### src/rtl/if_prefetch_queue_pkg.sv
// if_pkg: shared slot type, NOP encoding and level-width helper
// for the instruction prefetch queue.
package if_pkg;
  localparam logic [31:0] NOP_INSTR = 32'h0000_0013;
  localparam int PC_MAX_W = 64;

  typedef struct packed {
    logic [PC_MAX_W-1:0] pc;
    logic [31:0]         instr;
    logic                filled;
  } fetch_slot_t;

  function automatic int lvl_w(input int depth);
    return $clog2(depth) + 1;
  endfunction
endpackage

### src/rtl/if_prefetch_queue_if.sv
// Fetch-unit bundle: imem request/response plus ID handshake.
// master = prefetch queue side, slave = memory/ID side.
interface if_prefetch_queue_if
  import if_pkg::*;
#(
  parameter int XLEN  = 32,
  parameter int DEPTH = 4
) ();
  logic                      imem_req_valid_o;
  logic                      imem_req_ready_i;
  logic [XLEN-1:0]           imem_req_addr_o;
  logic                      imem_rsp_valid_i;
  logic [31:0]               imem_rsp_data_i;
  logic                      id_valid_o;
  logic                      id_ready_i;
  logic [31:0]               id_instr_o;
  logic [XLEN-1:0]           id_pc_o;
  logic                      redirect_i;
  logic [XLEN-1:0]           redirect_pc_i;
  logic [lvl_w(DEPTH)-1:0]   level_o;

  modport master (
    output imem_req_valid_o, imem_req_addr_o,
    output id_valid_o, id_instr_o, id_pc_o, level_o,
    input  imem_req_ready_i, imem_rsp_valid_i,
    input  imem_rsp_data_i, id_ready_i,
    input  redirect_i, redirect_pc_i
  );

  modport slave (
    input  imem_req_valid_o, imem_req_addr_o,
    input  id_valid_o, id_instr_o, id_pc_o, level_o,
    output imem_req_ready_i, imem_rsp_valid_i,
    output imem_rsp_data_i, id_ready_i,
    output redirect_i, redirect_pc_i
  );
endinterface

### src/rtl/if_prefetch_queue_slot_ring.sv
// fetch_slot_ring: DEPTH slots walked by alloc/fill/read pointers;
// full/empty come from the counts, never from pointer equality.
module fetch_slot_ring
  import if_pkg::*;
#(
  parameter int XLEN  = 32,
  parameter int DEPTH = 4,
  localparam int PW   = $clog2(DEPTH),
  localparam int CW   = lvl_w(DEPTH)
) (
  input  logic            clk_i,
  input  logic            rst_i,
  input  logic            flush_i,
  input  logic            alloc_en_i,
  input  logic [XLEN-1:0] alloc_pc_i,
  input  logic            fill_en_i,
  input  logic [31:0]     fill_data_i,
  input  logic            rd_en_i,
  output fetch_slot_t     head_o,
  output logic [CW-1:0]   alloc_cnt_o,
  output logic [CW-1:0]   fill_cnt_o
);
  fetch_slot_t   slots [DEPTH];
  logic [PW-1:0] alloc_ptr;
  logic [PW-1:0] fill_ptr;
  logic [PW-1:0] rd_ptr;

  assign head_o = slots[rd_ptr];

  always_ff @(posedge clk_i) begin
    if (rst_i || flush_i) begin
      alloc_ptr   <= '0;
      fill_ptr    <= '0;
      rd_ptr      <= '0;
      alloc_cnt_o <= '0;
      fill_cnt_o  <= '0;
      for (int i = 0; i < DEPTH; i++)
        slots[i].filled <= 1'b0;
    end else begin
      if (alloc_en_i) begin
        slots[alloc_ptr].pc     <= PC_MAX_W'(alloc_pc_i);
        slots[alloc_ptr].filled <= 1'b0;
        alloc_ptr <= alloc_ptr + PW'(1);
      end
      if (fill_en_i) begin
        slots[fill_ptr].instr  <= fill_data_i;
        slots[fill_ptr].filled <= 1'b1;
        fill_ptr <= fill_ptr + PW'(1);
      end
      // read last: a bypassed slot is freed without staying filled
      if (rd_en_i) begin
        slots[rd_ptr].filled <= 1'b0;
        rd_ptr <= rd_ptr + PW'(1);
      end
      alloc_cnt_o <= alloc_cnt_o + CW'(alloc_en_i)
                   - CW'(rd_en_i);
      fill_cnt_o  <= fill_cnt_o + CW'(fill_en_i)
                   - CW'(rd_en_i);
    end
  end
endmodule

### src/rtl/if_prefetch_queue.sv
// Instruction prefetch queue: fetch PC, inflight/drop tracking.
// Define FETCH_BYPASS_EN for same-cycle response-to-ID bypass.
module if_prefetch_queue
  import if_pkg::*;
#(
  parameter int              XLEN            = 32,
  parameter int              DEPTH           = 4,
  parameter int              MAX_OUTSTANDING = 2,
  parameter logic [XLEN-1:0] RESET_PC        = '0
) (
  input logic                 clk_i,
  input logic                 rst_i,
  if_prefetch_queue_if.master bus
);
  localparam int CW = lvl_w(DEPTH);

  logic [XLEN-1:0] fetch_pc;
  logic [CW-1:0]   inflight;
  logic [CW-1:0]   drop_cnt;
  logic [CW-1:0]   alloc_cnt;
  logic [CW-1:0]   fill_cnt;
  logic [CW-1:0]   pending;
  fetch_slot_t     head;
  logic            req_acc;
  logic            rsp;
  logic            drop_now;
  logic            fill_en;
  logic            bypass;
  logic            deq;
  logic            unused_pc;

  assign bus.imem_req_valid_o = !rst_i
    && (alloc_cnt < CW'(DEPTH))
    && (inflight < CW'(MAX_OUTSTANDING));
  assign bus.imem_req_addr_o = fetch_pc;

  assign req_acc  = bus.imem_req_valid_o
                  & bus.imem_req_ready_i;
  assign rsp      = bus.imem_rsp_valid_i;
  assign drop_now = drop_cnt != '0;
  assign fill_en  = rsp & ~drop_now;
  assign pending  = inflight + CW'(req_acc) - CW'(rsp);

`ifdef FETCH_BYPASS_EN
  assign bypass = fill_en & (fill_cnt == '0);
`else
  assign bypass = 1'b0;
`endif

  assign bus.id_valid_o = head.filled | bypass;
  assign deq = bus.id_valid_o & bus.id_ready_i;
  assign bus.level_o = fill_cnt;
  assign unused_pc = ^head.pc;

  always_comb begin
    bus.id_instr_o = NOP_INSTR;
    bus.id_pc_o    = '0;
    if (bus.id_valid_o) begin
      bus.id_pc_o    = head.pc[XLEN-1:0];
      bus.id_instr_o = head.filled ? head.instr
                                   : bus.imem_rsp_data_i;
    end
  end

  always_ff @(posedge clk_i) begin
    if (rst_i) begin
      fetch_pc <= RESET_PC;
      inflight <= '0;
      drop_cnt <= '0;
    end else begin
      inflight <= pending;
      // this cycle's accept/response are pre-redirect
      if (bus.redirect_i) begin
        fetch_pc <= {bus.redirect_pc_i[XLEN-1:2], 2'b00};
        drop_cnt <= pending;
      end else begin
        if (req_acc)
          fetch_pc <= fetch_pc + XLEN'(4);
        if (rsp && drop_now)
          drop_cnt <= drop_cnt - CW'(1);
      end
    end
  end

  fetch_slot_ring #(
    .XLEN  (XLEN),
    .DEPTH (DEPTH)
  ) u_ring (
    .clk_i       (clk_i),
    .rst_i       (rst_i),
    .flush_i     (bus.redirect_i),
    .alloc_en_i  (req_acc),
    .alloc_pc_i  (fetch_pc),
    .fill_en_i   (fill_en),
    .fill_data_i (bus.imem_rsp_data_i),
    .rd_en_i     (deq),
    .head_o      (head),
    .alloc_cnt_o (alloc_cnt),
    .fill_cnt_o  (fill_cnt)
  );
endmodule

### src/flat_wrapper.sv
// flat-port wrapper written by rule: the top's interface ports become plain ports
module if_prefetch_queue_flat import if_pkg::*;
#(
  parameter int              XLEN            = 32,
  parameter int              DEPTH           = 4,
  parameter int              MAX_OUTSTANDING = 2,
  parameter logic [XLEN-1:0] RESET_PC        = '0
)
  (clk_i, rst_i, bus_imem_req_valid_o, bus_imem_req_addr_o, bus_id_valid_o, bus_id_instr_o, bus_id_pc_o, bus_level_o, bus_imem_req_ready_i, bus_imem_rsp_valid_i, bus_imem_rsp_data_i, bus_id_ready_i, bus_redirect_i, bus_redirect_pc_i);
  if_prefetch_queue_if #(.XLEN(XLEN), .DEPTH(DEPTH)) bus_i ();
  input logic clk_i;
  input logic rst_i;
  output wire logic [$bits(bus_i.imem_req_valid_o)-1:0] bus_imem_req_valid_o;
  output wire logic [$bits(bus_i.imem_req_addr_o)-1:0] bus_imem_req_addr_o;
  output wire logic [$bits(bus_i.id_valid_o)-1:0] bus_id_valid_o;
  output wire logic [$bits(bus_i.id_instr_o)-1:0] bus_id_instr_o;
  output wire logic [$bits(bus_i.id_pc_o)-1:0] bus_id_pc_o;
  output wire logic [$bits(bus_i.level_o)-1:0] bus_level_o;
  input wire logic [$bits(bus_i.imem_req_ready_i)-1:0] bus_imem_req_ready_i;
  input wire logic [$bits(bus_i.imem_rsp_valid_i)-1:0] bus_imem_rsp_valid_i;
  input wire logic [$bits(bus_i.imem_rsp_data_i)-1:0] bus_imem_rsp_data_i;
  input wire logic [$bits(bus_i.id_ready_i)-1:0] bus_id_ready_i;
  input wire logic [$bits(bus_i.redirect_i)-1:0] bus_redirect_i;
  input wire logic [$bits(bus_i.redirect_pc_i)-1:0] bus_redirect_pc_i;
  assign bus_imem_req_valid_o = bus_i.imem_req_valid_o;
  assign bus_imem_req_addr_o = bus_i.imem_req_addr_o;
  assign bus_id_valid_o = bus_i.id_valid_o;
  assign bus_id_instr_o = bus_i.id_instr_o;
  assign bus_id_pc_o = bus_i.id_pc_o;
  assign bus_level_o = bus_i.level_o;
  assign bus_i.imem_req_ready_i = bus_imem_req_ready_i;
  assign bus_i.imem_rsp_valid_i = bus_imem_rsp_valid_i;
  assign bus_i.imem_rsp_data_i = bus_imem_rsp_data_i;
  assign bus_i.id_ready_i = bus_id_ready_i;
  assign bus_i.redirect_i = bus_redirect_i;
  assign bus_i.redirect_pc_i = bus_redirect_pc_i;
  if_prefetch_queue #(.XLEN(XLEN), .DEPTH(DEPTH), .MAX_OUTSTANDING(MAX_OUTSTANDING), .RESET_PC(RESET_PC)) u_core (.clk_i(clk_i), .rst_i(rst_i), .bus(bus_i));
endmodule
### config.mk
export PLATFORM = ihp-sg13g2
export DESIGN_NAME = if_prefetch_queue_flat
export DESIGN_NICKNAME = d
export VERILOG_FILES = /design/src/rtl/if_prefetch_queue_pkg.sv /design/src/rtl/if_prefetch_queue_if.sv /design/src/rtl/if_prefetch_queue_slot_ring.sv /design/src/rtl/if_prefetch_queue.sv /design/src/flat_wrapper.sv
export SDC_FILE = /design/constraint.sdc
export NUM_CORES = 1
export LEC_CHECK = 0
export BUFFER_PORTS_ARGS = -buffer_cell sg13g2_buf_4
export CELL_PAD_IN_SITES_DETAIL_PLACEMENT = 1
export CELL_PAD_IN_SITES_GLOBAL_PLACEMENT = 1
export CORE_ASPECT_RATIO = 0.8
export CORE_MARGIN = 25
export CORE_UTILIZATION = 50
export DETAILED_ROUTE_END_ITERATION = 8
export PLACE_DENSITY_LB_ADDON = 0.2
export SLEW_MARGIN = 20
export SYNTH_ARGS = -nofsm -noshare
export SYNTH_HDL_FRONTEND = slang
export SYNTH_SLANG_ARGS = --single-unit
### constraint.sdc
create_clock -name clk_i -period 1.63 [get_ports clk_i]
set_input_delay 0.2445 -clock clk_i [delete_from_list [all_inputs] [get_ports clk_i]]
set_output_delay 0.2445 -clock clk_i [all_outputs]
set_load 0.05 [all_outputs]
==> results of run 1 <==
==> worst max path at each step <==
stage / from / to / cells past startpoint / slack, ns
CTS: flop / bus_id_instr_o[10] / 6 / -0.02
global placement: rst_i / u_core.u_ring.slots[0][6] / 7 / 0.1
detailed placement: rst_i / u_core.u_ring.slots[0][9] / 7 / 0.05
finish: flop / bus_id_instr_o[2] / 6 / 0.08
global route: flop / bus_id_instr_o[2] / 6 / -0.04
floorplan: flop / bus_id_instr_o[0] / 4 / 0.10
==> cell families after synthesis <==
family,after synthesis
compound gates,75
xor+xnor,40
buf+inv,129
flops,302
mux,309
other cells,2
simple gates,220
==> worst max-delay path, stage by stage, from the launching register on <==
cell	delay, ns
dfrbpq_2	0.23
mux4_1	0.29
buf_8	0.12
buf_1	0.09
buf_8	0.09
and2_1	0.08
buf_8	0.09
==> cells in the final DEF, fill, tap and decap left out, drive strengths merged, types with 2 or more instances in the layout <==
cell	count
a21o	5
a21oi	31
a221oi	2
a22oi	9
and2	65
and4	7
buf	359
dfrbpq	302
inv	15
mux2	246
mux4	63
nand2	46
nand2b	5
nand3	17
nand3b	3
nand4	16
nor2	20
nor2b	5
nor3	11
nor4	13
o21ai	28
or2	5
or4	5
tiehi	302
tielo	4
xnor2	36
xor2	4
==> cell type report <==
| class | instances | area [sq um] |
|---|---|---|
| flip-flops and latches | 302 | 14800 |
| inverters | 14 | 76.2 |
| fillers | 2819 | 17800 |
| repair buffers | 310 | 4060 |
| clock inverters | 1 | 7.26 |
| multi-input cells | 644 | 10200 |
| clock buffers | 49 | 2030 |
| tie cells | 306 | 2220 |
==> per-stage QoR <==
stage	area, sq um	setup TNS [ns]	setup slack [ns]	power, mW	utilization [%]
floorplan	28500	0	0.105	13.0	-
global placement	31000	0	0.0954	13.6	60.5
detailed placement	31000	0	0.0542	13.7	60.5
CTS	33200	-0.177	-0.0232	19.8	64.7
global route	33400	-0.665	-0.0435	20.3	65.2
finish	33400	0	0.0836	19.7	65.2
==> sequential cells by signal, indices dropped and copies added (netlist names), named ones only <==
name and flops:
u_core.drop_cnt 3, u_core.u_ring.alloc_cnt_o 3, u_core.bus.imem_req_addr_o 30, u_core.u_ring.rd_ptr 2, u_core.u_ring.fill_ptr 2, u_core.inflight 3
u_core.u_ring.fill_cnt_o 3, u_core.u_ring.alloc_ptr 2, u_core.u_ring.slots 252
==> power by group <==
| part | total (mW) | switching, mW | internal [mW] |
|---|---|---|---|
| clock | 6.10 | 2.14 | 3.96 |
| combinational | 2.10 | 0.919 | 1.19 |
| sequential | 11.5 | 0.319 | 11.2 |
==> layer usage <==
metal   GRT usage, %  share of wire [%]
Metal2          21.5                 55
Metal3          14.4                 43
Metal4        0.0819                1.5
Metal5             0                  0
==> what timing repair did <==
| action | CTS | global route |
|---|---|---|
| resized for setup | 25 | 35 |
| hold buffers | 0 | 0 |
| setup endpoints to repair | 63 | 64 |
| hold endpoints to repair | 0 | 0 |
| setup buffers | 5 | 2 |
| pin swaps | 0 | 1 |
==> flow_summary.yaml, run 1 <==
logic_synthesis:
  yosys.area_share.simple_pct: 7.86
  synthCells: 1077
  yosysMostFrequentCell: "dfrbpq_1"
  yosys.area.top_type: "dfrbpq_1"
  synth_xor_area_share_pct: 2.21
  ys_warn_count: 1
  synth_area_leaders: "dfrbpq_1 56%, mux2_1 17%, mux4_1 9.1%, and2_1 2.2%, xnor2_1 2.0%"
  ys_ff_latch: 302
  synth_compound_area_share_pct: 2.76
  synth.avg_cell_area_sq_um: 24.4
  synth_comb_area_leader: "multiplexers"
  synth_top_area_share_pct: 56.2
  synth_commonest_cells: "302 x dfrbpq_1, 246 x mux2_1, 64 x and2_1"
  synth_cell_types: 37
  synthMuxAreaShare_pct: 26.1
  yosysSeqAreaShare_pct: 56.2
  synth_top_flop_cell: "dfrbpq_1"
  synth_area_sq_um: 26300
clock_tree:
  clk_pin_slew_ns: 0.03
  cts_buffers: 47
  ctsLongestPathBuffers: 3
  cts_sinks: 302
  htree_levels: 3
  cts-root-buf: "buf_8"
  cts_tree: "done"
  clk_latency_ns: 0.31
cells_and_area:
  drive_above_1_share_pct: 18.0
  nets: 1695
  area_growth_pct: 27.0
  final_cells: 1626
  diodes: 0
route:
  wl_metal2_um: 29100
  via_count: 9265
  wire_per_inst_um: 32.4
  route.metal3.wl_um: 22800
  drc_errors: 0
  wl_metal4_um: 776
  routed_via_density: 5.70
  drt_iter0_drc: 415
  dr.pass1.iters: 4
  final_antenna_net_count: 0
  routed_wl_um: 52700
floorplanning:
  ios: 171
  die_x_um: 307
  coreArea_sq_um: 51300
  well_tap_count: 0
  fp.dieH_um: 255
  fp-row-count: 53
  initial_core_util_pct: 51.4
  dieArea_sq_um: 78200
critical_path:
  r2r_end: "u_core.u_ring.alloc_cnt_o[2]"
  cp-end-kind: "output port"
  worstPathArrival_ns: 1.30
  reg2regPathDepth: 7
  critPathLaunchType: "flop"
  critPathMaxFanout: 7
  critPathRequiredTime_ns: 1.39
  critPathKind: "reg -> out"
  rrSetupSlack_ns: 0.10
worst_hold_path:
  holdCritStartpoint: "bus_redirect_pc_i[27]"
  hold_class: "in -> reg"
  min_to: "u_core.bus.imem_req_addr_o[27]"
  worstHoldPathCells: 3
sta:
  finalMaxSlewViolations: 0
  fin_worst_skew_ns: 0.00609
  hold_ws_ns: 0.102
  drv_fanout: 0
  timing.final.crit_share_pct: 94.9
  setup_viol: 0
  worstMarginPinSlew_ns: 0.294
  max_slew_margin_pct: 88.3
  rsz0062_at_grt: "yes"
  fin_crit_ns: 1.55
  fmax_mhz: 647
  hold_viol: 0
global_routing:
  grt_pass1_wl_um: 79800
  antenna_found_initial: 0
  grt_overflow: 0
  grt_pass1_vias: 10526
  grt_use_total_pct: 8.82
  grt_max_degree: 9
placement:
  dp_hpwl_um: 41000
  numPortBuffers: 164
  dp_cells: 1569
  gp_congestion: 0.506
status:
  status: "finished, final reports clean"
pwr:
  power_density_nw_per_um2: 590
  vdd_ir_drop_max_uv: 7750
  p_leak_nw: 1230
job:
  max_cap_viol_count: 0
Power figures use the tool's default switching activity.
==> run 2: changes to the inputs <==
--- a/config.mk
+++ b/config.mk
@@ -8,7 +8,7 @@
 export BUFFER_PORTS_ARGS = -buffer_cell sg13g2_buf_4
 export CELL_PAD_IN_SITES_DETAIL_PLACEMENT = 1
 export CELL_PAD_IN_SITES_GLOBAL_PLACEMENT = 1
-export CORE_ASPECT_RATIO = 0.8
+export CORE_ASPECT_RATIO = 0.7
 export CORE_MARGIN = 25
 export CORE_UTILIZATION = 50
 export DETAILED_ROUTE_END_ITERATION = 8
==> flow_summary.yaml, run 2 (synthesis gave the netlist of run 1 again) <==
placement:
  dpl-instance-area_sq_um: 30900
  pre_cts_ws_ns: 0.0451
  numPortBuffers: 164
  dp_hpwl_um: 40600
  gp_congestion: 0.489
cells_and_area:
  area_growth_pct: 27.7
  mostFrequentLayoutCells: "302 x tiehi, 300 x dfrbpq_1, 246 x mux2_1"
  final_common_cell: "tiehi"
  drive_above_1_share_pct: 18.2
  diodes: 0
  final_area_sq_um: 33600
  nets: 1694
  largest_reg_flops: 252
  regMostFlops: "u_core.u_ring.slots"
floorplanning:
  well_tap_count: 0
  initial_core_util_pct: 50.9
  fp.dieH_um: 242
  coreArea_sq_um: 51700
  die_x_um: 324
  dieArea_sq_um: 78500
  fp-row-count: 50
  ios: 171
critical_path:
  critPathKind: "reg -> reg"
  path_buf_inv: 2
  cp-end-kind: "flop"
  crit_path_max_incr_delay_ns: 0.23
  worstPathArrival_ns: 1.73
  critPathMaxFanout: 8
  critPathLaunchType: "flop"
  critPathRequiredTime_ns: 1.82
  slowest_stage: "dfrbpq_1"
  crit_chain: "nor4_2, buf_2, nand3_1, buf_1, nor4_1, xnor2_1, a21oi_1"
  crit_family: "simple AND/OR/NAND/NOR gates"
global_routing:
  grt_use_total_pct: 8.77
  antenna_found_initial: 0
  grt_overflow: 0
  grt_max_degree: 9
  grt_pass1_wl_um: 80800
  grt_pass1_vias: 10570
sta:
  fin_worst_skew_ns: 0.0100
  fin_crit_ns: 1.54
  setup_viol: 0
  drv_fanout: 0
  rsz0062_at_grt: "yes"
  timing.final.crit_share_pct: 94.8
  hold_viol: 0
  max_slew_margin_pct: 87.6
  fmax_mhz: 647
  worstMarginPinSlew_ns: 0.312
  fin_ws_ns: 0.0852
  finalMaxSlewViolations: 0
route:
  routed_wl_um: 53400
  wl_metal4_um: 248
  via_count: 9265
  drc_errors: 0
  final_antenna_net_count: 0
  drt_iter0_drc: 350
  wire_per_inst_um: 32.9
  routed_via_density: 5.70
  wl_metal2_um: 30400
  dr.pass1.iters: 4
  route.metal3.wl_um: 22700
pwr:
  p_leak_nw: 1250
  vdd_ir_drop_max_uv: 8860
  power_density_nw_per_um2: 588
  finalPower_mw: 19.8
status:
  status: "finished, final reports clean"
clock_tree:
  clk_pin_slew_ns: 0.03
  cts_sinks: 302
  cts-root-buf: "buf_8"
  cts_buffers: 47
  cts_tree: "done"
  htree_levels: 3
  ctsLongestPathBuffers: 3
  clk_latency_ns: 0.31
job:
  max_cap_viol_count: 0
worst_hold_path:
  hold_class: "in -> reg"
[run 2: cell count changes in the layout (fill, tap and decap cells not counted), sizes merged]
cell | before | now
buf | 359 | 358
[run 2: metal layers]
metal   share of wire, %  vias up  global-route usage, %
Metal1                 -     4948                      -
Metal2                57     4258                   21.9
Metal3                43       57                   14.0
Metal4              0.46        2                      0
Metal5             0.081        -                      0
[run 2: final timing paths]
check	start	cells past startpoint	slack [ns]	end
hold reg to reg	u_core.u_ring.slots[2][52]	2	0.29	u_core.u_ring.slots[2][52]
hold / removal	bus_redirect_pc_i[17]	3	0.11	u_core.bus.imem_req_addr_o[17]
setup reg to reg	u_core.inflight[1]	7	0.09	u_core.bus.imem_req_addr_o[24]
setup / recovery	u_core.inflight[1]	7	0.09	u_core.bus.imem_req_addr_o[24]
[run 2: timing repair]
| action | CTS | global route |
|---|---|---|
| endpoints found under the setup margin | 61 | 57 |
| gates resized for setup | 32 | 51 |
| hold buffers | 0 | 0 |
| setup buffers | 4 | 3 |
[run 2: area by class of cell]
type                    instances  area, sq um
flip-flops and latches        302        14800
clock buffers                  49         2030
tie cells                     306         2220
inverters                      14         76.2
clock inverters                 1         7.26
multi-input cells             644        10200
fillers                      2853        18100
repair buffers                309         4250
[run 2: tightest hold or removal path, delay by kind of cell]
kind / cells / cell delay, ns
AO/OA/AOI/OAI: 1 / 0.04
buffers and inverters: 1 / 0.06
AND/OR/NAND/NOR: 1 / 0.05
[run 2: report_power, final]
group	switching, mW	internal (mW)
sequential	0.319	11.2
clock	2.15	3.96
combinational	0.937	1.22
total	3.40	16.4
[run 2: metrics by stage]
stage / utilization [%] / hold WS, ns / std cells / TNS, ns
global placement: 59.8 / 0.276 / 1568 / 0
detailed placement: 59.8 / 0.287 / 1568 / 0
floorplan: - / 0.262 / 1381 / 0
CTS: 64.1 / 0.0817 / 1622 / -0.0667
global route: 65.0 / 0.0751 / 1625 / -0.211
finish: 65.0 / 0.114 / 1625 / 0
